<file path="src/rtl/step_run_pkg.sv">
// Shared types and constants for the single-step/run controller:
// run-state encoding, mode codes and the active-low seven-segment glyph table.
package step_run_pkg;

  typedef enum logic [2:0] {
    S_IDLE   = 3'd0,
    S_STEP   = 3'd1,
    S_SLOW   = 3'd2,
    S_FAST   = 3'd3,
    S_HALTED = 3'd4
  } run_state_e;

  localparam logic [1:0] MODE_HALT = 2'b00;
  localparam logic [1:0] MODE_STEP = 2'b01;
  localparam logic [1:0] MODE_SLOW = 2'b10;
  localparam logic [1:0] MODE_FAST = 2'b11;

  // Bit 0 is segment a, bit 6 is segment g; a 0 lights the segment.
  localparam logic [6:0] SEG_GLYPH [16] = '{
    7'b1000000, 7'b1111001, 7'b0100100, 7'b0110000,
    7'b0011001, 7'b0010010, 7'b0000010, 7'b1111000,
    7'b0000000, 7'b0010000, 7'b0001000, 7'b0000011,
    7'b1000110, 7'b0100001, 7'b0000110, 7'b0001110
  };

  localparam logic [6:0] SEG_DASH = 7'b0111111;

  function automatic logic [6:0] hex_to_seg(input logic [3:0] nib);
    return SEG_GLYPH[nib];
  endfunction

  function automatic run_state_e mode_state(input logic [1:0] mode);
    case (mode)
      MODE_STEP: return S_STEP;
      MODE_SLOW: return S_SLOW;
      MODE_FAST: return S_FAST;
      default:   return S_IDLE;
    endcase
  endfunction

endpackage

</file>
<file path="src/rtl/step_run_if.sv">
// Board/processor-facing signals of the step/run controller; master drives the
// switches, key, halt and probes, slave is the controller itself.
interface step_run_if #(
  parameter int DATA_W = 16,
  parameter int NUM_CH = 8
);
  localparam int CH_W   = $clog2(NUM_CH);
  localparam int DIGITS = DATA_W / 4;

  logic                     KeyStepN;
  logic [1:0]               ModeSel;
  logic [CH_W-1:0]          ChSel;
  logic                     CpuHalt;
  logic [NUM_CH*DATA_W-1:0] Probe;
  logic                     CpuEn;
  logic [15:0]              StepCount;
  logic [2:0]               RunState;
  logic [DIGITS*7-1:0]      Hex;

  modport master (
    output KeyStepN, ModeSel, ChSel, CpuHalt, Probe,
    input  CpuEn, StepCount, RunState, Hex
  );

  modport slave (
    input  KeyStepN, ModeSel, ChSel, CpuHalt, Probe,
    output CpuEn, StepCount, RunState, Hex
  );
endinterface

</file>
<file path="src/rtl/key_debounce.sv">
// Pushbutton conditioner: 2-flop synchroniser, stability counter and a
// one-cycle press pulse on an accepted 1->0 change of the active-low key.
module key_debounce #(
  parameter int DEBOUNCE_CYC = 500000
) (
  input  logic clk,
  input  logic rst_n,
  input  logic key_n,
  output logic press
);
  localparam int CNT_W = ($clog2(DEBOUNCE_CYC) > 0) ? $clog2(DEBOUNCE_CYC) : 1;
  localparam logic [CNT_W-1:0] CNT_LAST = CNT_W'(DEBOUNCE_CYC - 1);

  logic             sync1_q, sync2_q;
  logic             stable_q, stable_d;
  logic             press_q, press_d;
  logic [CNT_W-1:0] cnt_q, cnt_d;

  // NOTE: every value is assigned a default first, so no path leaves a latch.
  always_comb begin
    cnt_d    = '0;
    stable_d = stable_q;
    press_d  = 1'b0;
    if (sync2_q != stable_q) begin
      if (cnt_q == CNT_LAST) begin
        stable_d = sync2_q;
        press_d  = ~sync2_q;
      end else begin
        cnt_d = cnt_q + 1'b1;
      end
    end
  end

  // NOTE: non-blocking assignments keep all flops updating from pre-edge values.
  always_ff @(posedge clk or negedge rst_n) begin
    if (!rst_n) begin
      sync1_q  <= 1'b1;
      sync2_q  <= 1'b1;
      stable_q <= 1'b1;
      press_q  <= 1'b0;
      cnt_q    <= '0;
    end else begin
      sync1_q  <= key_n;
      sync2_q  <= sync1_q;
      stable_q <= stable_d;
      press_q  <= press_d;
      cnt_q    <= cnt_d;
    end
  end

  assign press = press_q;

endmodule

</file>
<file path="src/rtl/step_run_ctrl.sv">
// Step/run controller: generates the processor clock enable in halt, step,
// slow-run and full-run modes and drives a registered hex probe display.
module step_run_ctrl
  import step_run_pkg::*;
#(
  parameter int DATA_W       = 16,
  parameter int NUM_CH       = 8,
  parameter int DEBOUNCE_CYC = 500000,
  parameter int RUN_DIV      = 25000000
) (
  input logic       Clk,
  input logic       Reset,
  step_run_if.slave bus
);
  localparam int DIGITS = DATA_W / 4;
  localparam int CH_W   = $clog2(NUM_CH);
  localparam int DIV_W  = $clog2(RUN_DIV);
  localparam logic [DIV_W-1:0] DIV_LAST = DIV_W'(RUN_DIV - 1);
  localparam logic [CH_W:0]    CH_LIMIT = (CH_W + 1)'(NUM_CH);

  logic                press;
  logic [1:0]          mode_s1_q, mode_s2_q;
  logic [CH_W-1:0]     ch_s1_q, ch_s2_q;
  run_state_e          state_q, state_d;
  logic [DIV_W-1:0]    div_q, div_d;
  logic                cpu_en_q, cpu_en_d;
  logic [15:0]         step_cnt_q, step_cnt_d;
  logic [DIGITS*7-1:0] hex_q, hex_d;
  logic                ch_valid;
  logic [DATA_W-1:0]   word;

  key_debounce #(
    .DEBOUNCE_CYC(DEBOUNCE_CYC)
  ) u_key_debounce (
    .clk  (Clk),
    .rst_n(Reset),
    .key_n(bus.KeyStepN),
    .press(press)
  );

  always_ff @(posedge Clk or negedge Reset) begin
    if (!Reset) begin
      mode_s1_q <= MODE_HALT;
      mode_s2_q <= MODE_HALT;
      ch_s1_q   <= '0;
      ch_s2_q   <= '0;
    end else begin
      mode_s1_q <= bus.ModeSel;
      mode_s2_q <= mode_s1_q;
      ch_s1_q   <= bus.ChSel;
      ch_s2_q   <= ch_s1_q;
    end
  end

  always_ff @(posedge Clk or negedge Reset) begin
    if (!Reset) state_q <= S_IDLE;
    else        state_q <= state_d;
  end

  // Halt wins over any simultaneous mode change; HALTED only leaves via mode 00.
  always_comb begin
    state_d = state_q;
    case (state_q)
      S_IDLE:                 state_d = mode_state(mode_s2_q);
      S_STEP, S_SLOW, S_FAST: state_d = bus.CpuHalt ? S_HALTED : mode_state(mode_s2_q);
      S_HALTED:               if (mode_s2_q == MODE_HALT) state_d = S_IDLE;
      default:                state_d = S_IDLE;
    endcase
  end

  // Enables are only issued while the state is not about to change, which
  // discards presses and divider wraps that coincide with halt or a mode switch.
  always_comb begin
    cpu_en_d = 1'b0;
    div_d    = '0;
    case (state_q)
      S_STEP: cpu_en_d = press && (state_d == S_STEP);
      S_SLOW: begin
        if (div_q == DIV_LAST) begin
          cpu_en_d = (state_d == S_SLOW);
        end else begin
          div_d = div_q + 1'b1;
        end
      end
      S_FAST:  cpu_en_d = (state_d == S_FAST);
      default: cpu_en_d = 1'b0;
    endcase
  end

  always_comb begin
    step_cnt_d = step_cnt_q;
    if (cpu_en_q && (step_cnt_q != 16'hFFFF)) step_cnt_d = step_cnt_q + 16'd1;
  end

  assign ch_valid = ({1'b0, ch_s2_q} < CH_LIMIT);

  always_comb begin
    word  = '0;
    hex_d = '1;
    if (ch_valid) word = bus.Probe[ch_s2_q*DATA_W +: DATA_W];
    for (int i = 0; i < DIGITS; i++) begin
      hex_d[7*i +: 7] = ch_valid ? hex_to_seg(word[4*i +: 4]) : SEG_DASH;
    end
  end

  always_ff @(posedge Clk or negedge Reset) begin
    if (!Reset) begin
      div_q      <= '0;
      cpu_en_q   <= 1'b0;
      step_cnt_q <= '0;
      hex_q      <= '1;
    end else begin
      div_q      <= div_d;
      cpu_en_q   <= cpu_en_d;
      step_cnt_q <= step_cnt_d;
      hex_q      <= hex_d;
    end
  end

  assign bus.CpuEn     = cpu_en_q;
  assign bus.StepCount = step_cnt_q;
  assign bus.RunState  = state_q;
  assign bus.Hex       = hex_q;

endmodule

</file>
<file path="src/flat_wrapper.sv">
// flat-port wrapper written by rule: the top's interface ports become plain ports
module step_run_ctrl_flat import step_run_pkg::*;
#(
  parameter int DATA_W       = 16,
  parameter int NUM_CH       = 8,
  parameter int DEBOUNCE_CYC = 500000,
  parameter int RUN_DIV      = 25000000
)
  (Clk, Reset, bus_KeyStepN, bus_ModeSel, bus_ChSel, bus_CpuHalt, bus_Probe, bus_CpuEn, bus_StepCount, bus_RunState, bus_Hex);
  step_run_if #(.DATA_W(DATA_W), .NUM_CH(NUM_CH)) bus_i ();
  input logic Clk;
  input logic Reset;
  input wire logic [$bits(bus_i.KeyStepN)-1:0] bus_KeyStepN;
  input wire logic [$bits(bus_i.ModeSel)-1:0] bus_ModeSel;
  input wire logic [$bits(bus_i.ChSel)-1:0] bus_ChSel;
  input wire logic [$bits(bus_i.CpuHalt)-1:0] bus_CpuHalt;
  input wire logic [$bits(bus_i.Probe)-1:0] bus_Probe;
  output wire logic [$bits(bus_i.CpuEn)-1:0] bus_CpuEn;
  output wire logic [$bits(bus_i.StepCount)-1:0] bus_StepCount;
  output wire logic [$bits(bus_i.RunState)-1:0] bus_RunState;
  output wire logic [$bits(bus_i.Hex)-1:0] bus_Hex;
  assign bus_i.KeyStepN = bus_KeyStepN;
  assign bus_i.ModeSel = bus_ModeSel;
  assign bus_i.ChSel = bus_ChSel;
  assign bus_i.CpuHalt = bus_CpuHalt;
  assign bus_i.Probe = bus_Probe;
  assign bus_CpuEn = bus_i.CpuEn;
  assign bus_StepCount = bus_i.StepCount;
  assign bus_RunState = bus_i.RunState;
  assign bus_Hex = bus_i.Hex;
  step_run_ctrl #(.DATA_W(DATA_W), .NUM_CH(NUM_CH), .DEBOUNCE_CYC(DEBOUNCE_CYC), .RUN_DIV(RUN_DIV)) u_core (.Clk(Clk), .Reset(Reset), .bus(bus_i));
endmodule
</file>
<file path="config.mk">
export PLATFORM = asap7
export DESIGN_NAME = step_run_ctrl_flat
export DESIGN_NICKNAME = d
export VERILOG_FILES = /design/src/rtl/step_run_pkg.sv /design/src/rtl/step_run_if.sv /design/src/rtl/key_debounce.sv /design/src/rtl/step_run_ctrl.sv /design/src/flat_wrapper.sv
export SDC_FILE = /design/constraint.sdc
export NUM_CORES = 1
export LEC_CHECK = 0
export ABC_AREA = 0
export BUFFER_PORTS_ARGS = -buffer_cell BUFx2_ASAP7_75t_R
export CAP_MARGIN = 20
export CORE_UTILIZATION = 35
export CORNER = WC
export DETAILED_ROUTE_END_ITERATION = 6
export GPL_ROUTABILITY_DRIVEN = 1
export REMOVE_ABC_BUFFERS = 1
export SLEW_MARGIN = 25
export SYNTH_ARGS = -nofsm -noshare
export SYNTH_HDL_FRONTEND = slang
export SYNTH_HIERARCHICAL = 1
export SYNTH_MINIMUM_KEEP_SIZE = 0
export SYNTH_SLANG_ARGS = --single-unit
</file>
<file path="constraint.sdc">
# times in ps, capacitances in fF
create_clock -name Clk -period 1040 [get_ports Clk]
set_input_delay 104 -clock Clk [delete_from_list [all_inputs] [get_ports Clk]]
set_output_delay 104 -clock Clk [all_outputs]
set_load 2 [all_outputs]
</file>
# Yosys cells after proc, flatten, opt, wreduce, memory -nomap -nowiden
# Memories as Yosys holds them, arrays and structs flattened. A register that Yosys moved wholly into a read port is not among the register bits.
# Cells that the tools add are included.
op_classes:
  n_addsub: 3
  shift: 1
  n_div: 0
  bitwise_logic: 5
  magnitude_cmp: 0
  n_reduce_logical: 10
  eq_ne: 14
  muxes: 12
  multipliers: 0
ops:
  columns: ["cell", "count"]
  rows:
  - ["128-bit by 8-bit indexed part select with 16-bit output", 1]
  - ["25-bit two-way mux", 2]
  - ["19-bit two-way mux", 2]
  - ["25-bit by 1-bit adder with 25-bit output (second input constant)", 1]
  - ["25-bit equality test (second input constant)", 1]
  - ["4-bit NOT with 5-bit output", 4]
  - ["19-bit by 1-bit adder with 19-bit output (second input constant)", 1]
  - ["19-bit equality test (second input constant)", 1]
  - ["16-bit by 1-bit adder with 16-bit output (second input constant)", 1]
  - ["16-bit inequality test (second input constant)", 1]
  - ["3-bit by 2-bit equality test with 1-bit output (second input constant)", 4]
  - ["3-bit case mux with 3 select lines", 1]
  - ["3-bit by 1-bit equality test with 1-bit output (second input constant)", 2]
  - ["3-bit two-way mux", 2]
  - ["2-bit case mux with 3 select lines", 1]
  - ["2-bit equality test (second input constant)", 2]
  - ["1-bit logical NOT", 4]
  - ["3-bit equality test (second input constant)", 1]
  - ["3-bit logical NOT", 1]
  - ["1-bit two-way mux", 3]
  - ["1-bit case mux with 3 select lines", 1]
  - ["3-bit OR reduction", 1]
  - ["2-bit by 1-bit equality test with 1-bit output (second input constant)", 1]
  - ["1-bit logical AND", 2]
  - ["4 further kinds", 4]
totals:
  ff_bits: 78
  mem_bits_rw: 0
  wordCells: 62
  rom_bits: 448
  n_memories: 4
  out_inout_bits: 48
  latch_bits: 0
mem_list:
  columns: ["name", "depth", "width", "rd", "rd_clocked_by_memory_dff", "wr", "line", "rtl"]
  rows:
  - ["(name not given)", 16, 7, 1, 1, 0, "step_run_pkg.sv:29", "return SEG_GLYPH[nib];"]
  - ["(name not given)", 16, 7, 1, 1, 0, "step_run_pkg.sv:29", null]
  - ["(name not given)", 16, 7, 1, 1, 0, "step_run_pkg.sv:29", null]
  - ["(name not given)", 16, 7, 1, 1, 0, "step_run_pkg.sv:29", null]

# Logic depth before layout (Yosys ltp)
# Gate-level depths: netlist of run 1.
depth:
  ltp_word: 7
  mapped_depth: 9
  mapped_depth_nobuf: 6

# Modules after synthesis
# Netlist of run 1, hierarchy kept.
by_module_without_submodules:
  columns: ["module", "instances", "cells_per_inst", "area_each_um2"]
  rows:
  - ["step_run_ctrl", 1, 621, 82.800]
  - ["key_debounce", 1, 123, 18.269]

# Worst setup path before layout of run 1
# Ideal clock, no wire load.
synth_path:
  kind: "register to register"
  startpoint: "register u_core.div_q[0]"
  endpoint: "register u_core.div_q[23]"
  synth_period_minus_slack_ps: 586.9
  setup_time_ps: 33.3
  path_slack_ps: 453.1
  arrival_time_ps: 553.5
  t_required_ps: 1006.7
  path_stages_with_launch: 8
  path_cell_list: "DFFASRHQNx1 > OR5x2 > OR5x1 > BUFx6f > OR4x2 > OR3x2 > XOR2x2 > AND2x4"
synth_via:
  elab_chain_cells: 3
  word_cells_on_any_way: 4
synth_rtl:
  columns: ["item", "line", "rtl"]
  rows:
  - ["start: declaration", "step_run_ctrl.sv:25", "logic [DIV_W-1:0] div_q, div_d;"]
  - ["start signal: assignment", "step_run_ctrl.sv:113", "div_q <= div_d;"]
  - ["25-bit by 1-bit adder with 25-bit output or 25-bit equality test (tied branches)", "step_run_ctrl.sv:82, step_run_ctrl.sv:79", null]
  - ["25-bit two-way mux (*)", "step_run_ctrl.sv:79", "if (div_q == DIV_LAST) begin"]
  - ["25-bit two-way mux (*)", "step_run_ctrl.sv:76", "case (state_q)"]
  - ["net u_core.div_d[23]", "step_run_ctrl.sv:25", null]
# Mark *: on every way through the listed nets, which the timed path passes. The rest lies on a longest branch.
# A chain may end at the register's enable or synchronous reset.

# Worst setup path in the final report of run 1
# Same ends and word-level chain as after synthesis.

==> results of run 1 <==
[report_power, final]
part	total, mW	leakage (nW)	internal [mW]	switching (mW)
clock network	0.0541	31.9	0.0207	0.0334
logic	0.0813	939	0.0380	0.0424
registers	0.0800	214	0.0742	0.00562
total	0.215	1180	0.133	0.0814
[worst paths after layout]
kind	from	end	cells after the start
setup reg to reg	u_core/div_q[0]$_DFF_PN0_	u_core/div_q[23]$_DFF_PN0_	6
min in group Clk	bus_ModeSel[0]	u_core/mode_s1_q[0]$_DFF_PN0_	2
hold / removal	Reset	u_core/div_q[11]$_DFF_PN0_	1
setup / recovery	u_core/div_q[0]$_DFF_PN0_	u_core/div_q[23]$_DFF_PN0_	6
hold reg to reg	u_core/u_key_debounce/sync1_q$_DFF_PN1_	u_core/u_key_debounce/sync2_q$_DFF_PN1_	1
max in group asynchronous	Reset	u_core/bus.Hex[22]$_DFF_PN1_	2
[critical path, cell delays in order, from the launching register on]
cell and delay (ps):
DFFASRHQNx1 125, OR5x2 109, OR5x1 119, OR4x2 94, OR3x2 69, XOR2x2 56
AND2x4 27
[per-layer routing]
| metal | share of wire | track usage |
|---|---|---|
| M2 | 0.38 | 0.1613 |
| M3 | 0.47 | 0.1475 |
| M4 | 0.11 | 0.03861 |
| M5 | 0.041 | 0.02570 |
| M6 | 0 | 0 |
| M7 | 0 | 0 |
[cell usage after synthesis (3+ instances only)]
| library cell | number |
|---|---|
| NAND2x1 | 122 |
| DFFASRHQNx1 | 106 |
| INVx1 | 86 |
| AND2x2 | 49 |
| AND3x1 | 43 |
| BUFx2 | 34 |
| OR3x1 | 29 |
| AND4x1 | 28 |
| OAI21x1 | 25 |
| OR2x2 | 25 |
| AO33x2 | 20 |
| AOI21x1 | 20 |
| XNOR2x2 | 20 |
| NOR2x1 | 19 |
| AO21x1 | 15 |
| OA211x2 | 13 |
| OR4x1 | 12 |
| OR5x1 | 9 |
| AO211x2 | 8 |
| XOR2x2 | 7 |
| AO221x1 | 6 |
| AO22x1 | 6 |
| OR4x2 | 6 |
| MAJx2 | 4 |
| AND3x2 | 3 |
| AND5x1 | 3 |
| AO31x2 | 3 |
| AO32x1 | 3 |
| BUFx6f | 3 |
| OR2x4 | 3 |
[cells by family (layout without fill, tap and decap cells)]
| logic type | count (synthesis) | after routing |
|---|---|---|
| and+or+nand+nor | 357 | 357 |
| AOI/OAI and AO/OA | 124 | 124 |
| buffers and inverters | 124 | 300 |
| DFF | 106 | 106 |
| xor gates and xnor gates | 27 | 27 |
| adders and majority gates | 4 | 4 |
| other | 2 | 106 |
[area by class of cell]
class | count | share of cell area
clock buffers | 11 | 0.01049
tie cells | 106 | 0.03748
inverters | 86 | 0.03076
clock inverters | 5 | 0.004361
well taps | 124 | 0.02923
multi-input cells | 512 | 0.4368
repair buffers | 198 | 0.1260
flip-flops and latches | 106 | 0.3248
[flip-flops by register name, indices dropped and copies added (netlist names), 2 cells and up]
name,cells
u_core/bus.RunState,3
u_core/ch_s2_q,3
u_core/u_key_debounce/cnt_q,19
u_core/bus.StepCount,16
u_core/mode_s1_q,2
u_core/ch_s1_q,3
u_core/mode_s2_q,2
u_core/div_q,25
u_core/bus.Hex,28
[stage by stage]
stage                     worst slack (ps)  setup TNS [ps]  instances
after floorplan                     -331.8           -8697        810
after global placement               379.3               0       1120
after detailed placement             367.2               0       1122
after CTS                            363.9               0       1144
after global routing                 398.8               0       1148
final                                408.9               0       1148
==> impl_metrics.py, run 1 <==
metrics = {
    "floorplanning": {
        "die_h_um": 18.99,
        "placeableCoreArea_um2": 283.8,
        "rows": 62,
        "start_util": 0.3561,
        "fp.dieW_um": 18.99,
        "io_pins": 185,
        "die_area_um2": 360.7,
    },
    "placement": {
        "gp_congestion": 0.5654,
        "port_buffers": 184,
        "place_area_um2": 120.5,
        "place_hpwl_um": 1718,
    },
    "sta": {
        "worstMarginPinSlew_ps": 213.8,
        "whs_ps": 18.79,
        "slew_violations": 0,
        "setup_viol": 0,
        "finalHoldViolations": 0,
        "max_freq_mhz": 1584,
        "period_share": 0.6069,
        "period_needed_ps": 631.1,
        "fin_worst_skew_ps": 9.443,
        "slew_headroom": 0.3319,
        "rsz0062_at_grt": "no",
    },
    "synth": {
        "synth_top_area_share": 0.3976,
        "synth_comb_area_leader": "simple AND/OR/NAND/NOR gates",
        "synthCells": 744,
        "async_flop_share": 1.000,
        "syn_area_per_cell_um2": 0.1358,
        "ys_types": 39,
        "ys_seq_area_frac": 0.3976,
        "synth_flop_cell": "DFFASRHQNx1",
        "yosys.area_share.simple": 0.3243,
        "synth_area_leaders": "DFFASRHQNx1, NAND2x1, AND2x2",
        "ys_ff_latch": 106,
        "yosys_warnings": 34,
        "synth_area_um2": 101.1,
        "synthAdderAreaFrac": 0.005193,
        "synth_xor_area_frac": 0.04284,
        "yosysTopAreaCell": "DFFASRHQNx1",
        "synth-compound-area-share": 0.1623,
    },
    "global_routing": {
        "grt_start_max_net_pins": 76,
        "groute.usage.overall": 0.07570,
        "grt_pass1_vias": 7287,
        "grt-ovfl-total": 0,
        "grt_pass1_wl_um": 3567,
    },
    "final_layout": {
        "final_util": 0.4358,
        "fill_cells": 1530,
        "area_delta_synth_final_pct": 22.39,
        "fin_area_um2": 123.7,
        "nets": 1156,
        "layout_common_cells": "BUFx2, NAND2x1, DFFASRHQNx1, TIEHIx1, INVx1",
        "diodes": 0,
        "seq_area_um2": 40.18,
        "final_common_cell": "BUFx2",
        "drive_gt1_frac": 0.3740,
        "multi_input_area_um2": 54.03,
    },
    "routing": {
        "drt_iter0_markers": 165,
        "viasPerCell": 6.681,
        "ant_nets": 0,
        "avgRoutedWirePerCell_um": 1.949,
        "route.m4.wl_um": 243,
        "drt_wl_total_um": 2238,
        "drcViolationCount": 0,
        "drt-m2-wl_um": 842,
        "vias": 7670,
        "wl_m3_um": 1061,
        "first_pass_iters": 3,
    },
    "setup_path": {
        "worstSetupStartpointType": "flop",
        "r2r_slack_ps": 409,
        "worstPathMaxFanout": 9,
        "setup.worst_path.end_class": "flop",
        "arrival_ps": 702,
        "cp_data_required_time_ps": 1111,
        "worstSetupPathType": "reg2reg",
    },
    "power_and_ir_drop": {
        "p_per_area_nw_per_um2": 1742,
        "vdd_ir_drop_max_v": 0.0005917,
        "power_mw": 0.2154,
        "leakage_nw": 1185,
    },
    "cts": {
        "cts_tree": "built",
        "holdBufCountCts": 6,
        "clk_pin_slew_ps": 49,
        "h-tree-depth": 3,
        "cts_buffers": 9,
        "cts_root_buffer": "BUFx4",
        "clk_latency_ps": 101,
        "cts_resized": 0,
        "cts_sinks": 106,
        "clockBufferDepth": 2,
        "post-cts-setup-buffers": 0,
    },
    "outcome": {
        "status": "complete, no violations",
    },
    "job": {
        "maxCapViolCount": 0,
    },
    "min_path": {
        "hold_path_class": "in2async",
    },
}
No activity file was read; power rests on OpenSTA's default activity.
==> inputs of run 2 (changes only) <==
==> constraint.sdc (replaced) <==
# times in ps, capacitances in fF
create_clock -name Clk -period 640 [get_ports Clk]
set_input_delay 64 -clock Clk [delete_from_list [all_inputs] [get_ports Clk]]
set_output_delay 64 -clock Clk [all_outputs]
set_load 2 [all_outputs]
==> run 2 against run 1 <==
Core utilization increased by 0.18 points. Sequential power up 62%. Non-clock buffer count up 13. Hold slack worse by 8.6 ps. Clock power grew 58%. Critical path depth unchanged. Register-to-register slack worse by 350 ps. Via count grew 0.59%. Worst setup slack worse by 350 ps. Count of clock-buffer cells in the layout decreased by 1. Largest power group unchanged. Highest routed layer unchanged.
==> impl_metrics.py, run 2 (synthesis gave the netlist of run 1 again) <==
metrics = {
    "cts": {
        "post-cts-setup-buffers": 0,
        "cts_buffers": 9,
        "clk_latency_ps": 100,
        "holdBufCountCts": 13,
        "cts_resized": 0,
        "clockBufferDepth": 2,
        "cts_sinks": 106,
        "h-tree-depth": 3,
        "clk_pin_slew_ps": 50,
        "cts_root_buffer": "BUFx4",
        "cts_tree": "built",
    },
    "min_path": {
        "holdPathStages": 3,
        "hold_path_class": "in2reg",
    },
    "routing": {
        "drt_wl_total_um": 2210,
        "first_pass_iters": 4,
        "avgRoutedWirePerCell_um": 1.904,
        "drt_iter0_markers": 195,
        "drt-m2-wl_um": 830,
        "wl_m3_um": 1050,
        "drcViolationCount": 0,
        "viasPerCell": 6.645,
        "vias": 7715,
        "ant_nets": 0,
        "route.m4.wl_um": 225,
    },
    "outcome": {
        "status": "complete, no violations",
    },
    "sta": {
        "max_freq_mhz": 1709,
        "rsz0062_at_grt": "no",
        "finalHoldViolations": 0,
        "setup_tns_ps": 0,
        "slew_headroom": 0.3094,
        "whs_ps": 10.16,
        "period_needed_ps": 585.2,
        "period_share": 0.9144,
        "setup_viol": 0,
        "slew_violations": 0,
        "worstMarginPinSlew_ps": 221.0,
        "fin_worst_skew_ps": 9.890,
    },
    "final_layout": {
        "drive_gt1_frac": 0.3819,
        "multi_input_area_um2": 54.03,
        "fill_cells": 1510,
        "final_common_cell": "BUFx2",
        "seq_area_um2": 40.18,
        "area_delta_synth_final_pct": 22.91,
        "fin_cells": 1161,
        "nets": 1169,
        "fin_area_um2": 124.2,
        "diodes": 0,
        "largest_reg_flops": 28,
        "final_util": 0.4376,
        "layout_common_cells": "BUFx2, NAND2x1, DFFASRHQNx1, TIEHIx1, INVx1",
    },
    "floorplanning": {
        "rows": 62,
        "io_pins": 185,
        "fp.dieW_um": 18.99,
        "placeableCoreArea_um2": 283.8,
        "start_util": 0.3561,
        "die_h_um": 18.99,
        "die_area_um2": 360.7,
    },
    "job": {
        "maxCapViolCount": 0,
    },
    "setup_path": {
        "cp_slowest_cell": "DFFASRHQNx1",
        "cp_data_required_time_ps": 714,
        "setup.worst_path.end_class": "flop",
        "worstSetupPathType": "reg2reg",
        "worst_path_largest_cell_delay_ps": 124,
        "arrival_ps": 659,
        "path_depth": 6,
        "crit_buf_inv": 0,
        "reg2reg_depth": 6,
        "worstSetupStartpointType": "flop",
        "worstPathMaxFanout": 5,
        "crit_chain": "OR5x2 -> OR5x1 -> OR4x2 -> OR3x2 -> XOR2x2 -> AND2x4",
        "cp_top_family": "simple AND/OR/NAND/NOR gates",
    },
    "placement": {
        "gp_congestion": 0.5527,
        "place_hpwl_um": 1709,
        "place_area_um2": 120.6,
        "port_buffers": 184,
        "dp_cells": 1128,
    },
    "power_and_ir_drop": {
        "leakage_nw": 1172,
        "p_per_area_nw_per_um2": 2795,
        "p_sw_mw": 0.1334,
        "p_sw_frac": 0.3844,
        "pwr-share-clk": 0.247,
        "vdd_ir_drop_max_v": 0.0008608,
        "p_comb_frac": 0.379,
        "intPower_mw": 0.2126,
        "seqPwrFrac": 0.374,
    },
    "global_routing": {
        "grt_start_max_net_pins": 75,
        "grt-ovfl-total": 0,
        "grt_pass1_vias": 7353,
        "grt_pass1_wl_um": 3547,
        "groute.usage.overall": 0.07442,
    },
}
## run 2: cell types whose count changed in the layout (fill, tap and decap cells not counted)
cell / previous run / this run
BUFx10: 2 / 1
BUFx16f: 3 / 0
BUFx2: 189 / 203
BUFx3: 0 / 5
BUFx6f: 2 / 0
BUFx8: 1 / 0
CKINVDCx5p33: 0 / 2
CKINVDCx8: 0 / 1
INVx6: 1 / 0
INVx8: 1 / 0
## run 2: per-layer routing
layer  part of all wire  global-route usage
M7                    0                   0
M6                    0                   0
M5                0.047             0.02796
M4                 0.10             0.03678
M3                 0.48              0.1450
M2                 0.38              0.1573
## run 2: area by class of cell
cell class                 count  share of cell area
clock buffer                  10            0.009038
clock inverter                 6            0.009976
inverter                      86             0.03063
multi-input combinational    512              0.4350
sequential                   106              0.3235
tap                          124             0.02911
tie                          106             0.03732
timing repair buffer         211              0.1255
## run 2: power by group through the flow
stage / clock (mW) / sequential [mW] / combinational [mW]
after floorplan: 0 / 0.134 / 0.0905
after global placement: 0 / 0.134 / 0.130
after detailed placement: 0 / 0.134 / 0.131
after CTS: 0.0883 / 0.130 / 0.132
after global routing: 0.0929 / 0.131 / 0.139
final: 0.0857 / 0.130 / 0.131
## run 2: final timing paths
check | startpoint | to | slack [ps]
worst max-delay path | u_core/div_q[0]$_DFF_PN0_ | u_core/div_q[23]$_DFF_PN0_ | 55
worst min-delay path | bus_ChSel[0] | u_core/ch_s1_q[0]$_DFF_PN0_ | 10
worst max register to register | u_core/div_q[0]$_DFF_PN0_ | u_core/div_q[23]$_DFF_PN0_ | 55
worst min register to register | u_core/ch_s1_q[1]$_DFF_PN0_ | u_core/ch_s2_q[1]$_DFF_PN0_ | 66
max in group asynchronous | Reset | u_core/bus.Hex[21]$_DFF_PN1_ | 417
min in group asynchronous | Reset | u_core/div_q[15]$_DFF_PN0_ | 11
## run 2: through the flow
stage	setup slack, ps	power (mW)
2_1_floorplan	-731.8	0.2240
3_3_place_gp	69.07	0.2636
3_5_place_dp	65.36	0.2643
4_1_cts	54.95	0.3506
5_1_grt	43.93	0.3633
6_report	54.80	0.3472
## run 2: tightest hold or removal path, stage by stage
cell and delay (ps):
BUFx2 24, BUFx2 26, BUFx2 27
==> inputs of run 3 (changes only) <==
--- a/config.mk
+++ b/config.mk
@@ -6,16 +6,14 @@
 export NUM_CORES = 1
 export LEC_CHECK = 0
 export ABC_AREA = 0
-export BUFFER_PORTS_ARGS = -buffer_cell BUFx2_ASAP7_75t_R
 export CAP_MARGIN = 20
 export CORE_UTILIZATION = 35
 export CORNER = WC
 export DETAILED_ROUTE_END_ITERATION = 6
+export DONT_BUFFER_PORTS = 1
 export GPL_ROUTABILITY_DRIVEN = 1
 export REMOVE_ABC_BUFFERS = 1
 export SLEW_MARGIN = 25
 export SYNTH_ARGS = -nofsm -noshare
 export SYNTH_HDL_FRONTEND = slang
-export SYNTH_HIERARCHICAL = 1
-export SYNTH_MINIMUM_KEEP_SIZE = 0
 export SYNTH_SLANG_ARGS = --single-unit
==> constraint.sdc (replaced) <==
# times in ps, capacitances in fF
create_clock -name Clk -period 520 [get_ports Clk]
set_input_delay 52 -clock Clk [delete_from_list [all_inputs] [get_ports Clk]]
set_output_delay 52 -clock Clk [all_outputs]
set_load 2 [all_outputs]
==> run 3 against run 2 <==
Hold slack improved by 5.6 ps. Sequential power grew 21%. Wire length decreased by 0.90%. Die area shrank 2.4%. Largest cell class unchanged. Highest routed layer unchanged.
==> impl_metrics.py, run 3 <==
metrics = {
    "synth": {
        "yosys_warnings": 1,
        "synth_area_um2": 98.34,
        "synth_most_common_cell": "DFFASRHQNx1",
        "syn_area_per_cell_um2": 0.1349,
        "ys_types": 38,
        "synth_area_leaders": "DFFASRHQNx1, NAND2x1, AND2x2",
        "synth_top_area_share": 0.4086,
        "synth_commonest_cells": "DFFASRHQNx1, NAND2x1, INVx1",
        "synthCells": 729,
        "async_flop_share": 1.000,
        "yosysTopAreaCell": "DFFASRHQNx1",
        "ys_seq_area_frac": 0.4086,
        "synth_flop_cell": "DFFASRHQNx1",
        "ys_ff_latch": 106,
    },
    "final_layout": {
        "area_delta_synth_final_pct": 16.96,
        "layout_common_cells": "DFFASRHQNx1, TIEHIx1, NAND2x1",
        "fill_cells": 1404,
        "fin_cells": 1034,
        "final_util": 0.4185,
        "drive_gt1_frac": 0.2950,
        "nets": 1044,
        "diodes": 0,
        "fin_area_um2": 115.0,
        "largest_reg_flops": 28,
    },
    "placement": {
        "dp_cells": 974,
        "place_area_um2": 108.1,
        "port_buffers": 0,
        "place_hpwl_um": 1710,
        "dpl_worst_slack_ps": 1.332,
        "gp_congestion": 0.5779,
    },
    "routing": {
        "drcViolationCount": 0,
        "drt_iter0_markers": 217,
        "avgRoutedWirePerCell_um": 2.118,
        "ant_nets": 0,
        "viasPerCell": 6.982,
        "drt_wl_total_um": 2190,
        "wl_m3_um": 1017,
        "drt-m2-wl_um": 789,
        "vias": 7219,
        "first_pass_iters": 4,
        "route.m4.wl_um": 302,
    },
    "power_and_ir_drop": {
        "leakage_nw": 1059,
        "p_per_area_nw_per_um2": 3513,
        "vdd_ir_drop_max_v": 0.002114,
        "power_mw": 0.4040,
    },
    "setup_path": {
        "arrival_ps": 581,
        "worst_path_largest_cell_delay_ps": 101,
        "worst_r2r_startpoint": "u_core.u_key_debounce.cnt_q[1]$_DFF_PN0_",
        "worstSetupStartpointType": "flop",
        "cp_common_cell": "OR5x2",
        "worstReg2RegEnd": "u_core.u_key_debounce.cnt_q[18]$_DFF_PN0_",
        "endpoint": "u_core.u_key_debounce.cnt_q[18]$_DFF_PN0_",
        "crit_chain": "OR5x2 -> OR5x2 -> OR5x1 -> OR3x1 -> XNOR2x1 -> AND2x4",
        "r2r_slack_ps": 11,
        "worstPathMaxFanout": 3,
        "reg2reg_depth": 6,
        "cp_slowest_cell": "DFFASRHQNx1",
        "startpoint": "u_core.u_key_debounce.cnt_q[1]$_DFF_PN0_",
        "setup.worst_path.end_class": "flop",
        "cp_data_required_time_ps": 592,
        "worstSetupPathType": "reg2reg",
    },
    "cts": {
        "cts_root_buffer": "BUFx4",
        "cts_buffers": 9,
        "clk_pin_slew_ps": 51,
        "h-tree-depth": 3,
        "clk_latency_ps": 100,
        "cts_sinks": 106,
        "clockBufferDepth": 2,
        "cts_tree": "built",
    },
    "sta": {
        "slew_headroom": 0.5858,
        "whs_ps": 15.73,
        "fin_worst_skew_ps": 8.245,
        "period_share": 0.9790,
        "setup_viol": 0,
        "max_freq_mhz": 1964,
        "finalHoldViolations": 0,
        "slew_violations": 0,
        "setup_slack_ps": 10.91,
        "setup_tns_ps": 0,
        "rsz0062_at_grt": "yes",
        "period_needed_ps": 509.1,
        "worstMarginPinSlew_ps": 132.6,
    },
    "floorplanning": {
        "die_area_um2": 352.0,
        "rows": 61,
        "die_h_um": 18.76,
        "placeableCoreArea_um2": 274.8,
        "fp.dieW_um": 18.76,
        "start_util": 0.3578,
        "io_pins": 185,
    },
    "global_routing": {
        "grt-ovfl-total": 0,
        "grt_pass1_wl_um": 3383,
        "grt_start_max_net_pins": 107,
        "groute.usage.overall": 0.07572,
        "grt_pass1_vias": 6726,
    },
    "job": {
        "maxCapViolCount": 0,
    },
    "outcome": {
        "status": "complete, no violations",
    },
    "min_path": {
        "hold_path_class": "in2async",
    },
}
run 3: cell types whose count changed after synthesis, moves of 6 or more:
cell / previous run / this run
AO33x2: 20 / 8
AO221x1: 6 / 15
OAI21x1: 25 / 16
AOI221x1: 2 / 8
OR2x2: 25 / 15
OR3x1: 29 / 42
AND4x1: 28 / 21
INVx1: 86 / 100
NAND2x1: 122 / 104
OA211x2: 13 / 35
run 3: critical path, delay by kind of cell, from the launching register on:
kind             cells  cell delay [ps]
AND/OR/NAND/NOR      5              357
XOR/XNOR             1               23
flip-flops           1              101
run 3: kinds of logic after synthesis:
| kind of cell | after synthesis | synth area share |
|---|---|---|
| compound gates | 136 | 0.1781 |
| xor+xnor | 23 | 0.03766 |
| fa+ha+maj | 4 | 0.005337 |
| buf+inv | 138 | 0.07294 |
| flops | 106 | 0.4086 |
| other cells | 1 | 0.0004448 |
| simple gates | 321 | 0.2970 |
run 3: layout make-up:
cell class | count | area, µm² | share of cell area
timing repair buffer | 98 | 8.631 | 0.07504
inverter | 101 | 4.432 | 0.03853
clock buffer | 10 | 1.094 | 0.009507
tap | 122 | 3.558 | 0.03093
clock inverter | 6 | 1.268 | 0.01103
sequential | 106 | 40.18 | 0.3493
multi-input combinational | 485 | 51.22 | 0.4453
tie | 106 | 4.636 | 0.04031
run 3: repair_timing:
action	CTS	global route
hold buffers	29	2
pin swaps	0	6
endpoints found under the setup margin	8	27
hold endpoints to repair	115	30
setup buffers	0	10
cloned	0	1
run 3: worst min-delay path by stage:
stage | depth (start not counted) | start | slack (ps) | to
detailed placement | 0 | Reset | 25 | u_core.bus.Hex[9]$_DFF_PN1_
global route | 4 | Reset | 10 | u_core.bus.StepCount[1]$_DFFE_PN0P_
floorplan | 0 | Reset | 9 | u_core.bus.Hex[0]$_DFF_PN1_
finish | 4 | Reset | 16 | u_core.bus.StepCount[15]$_DFFE_PN0P_
CTS | 2 | Reset | 6 | u_core.bus.StepCount[15]$_DFFE_PN0P_
global placement | 0 | Reset | 28 | u_core.bus.StepCount[13]$_DFFE_PN0P_
run 3: report_power, final:
| group | internal (mW) | total, mW | switching [mW] | leakage, nW |
|---|---|---|---|---|
| registers | 0.148 | 0.157 | 0.00896 | 214 |
| logic | 0.0600 | 0.140 | 0.0795 | 816 |
| clock network | 0.0368 | 0.107 | 0.0698 | 29.8 |
run 3: metal layers:
metal	part of all wire	GRT usage	vias up
M1	-	-	2760
M2	0.36	0.1598	3961
M3	0.46	0.1432	416
M4	0.14	0.05106	82
M5	0.037	0.02047	0
M6	0	0	0
M7	0	0	-
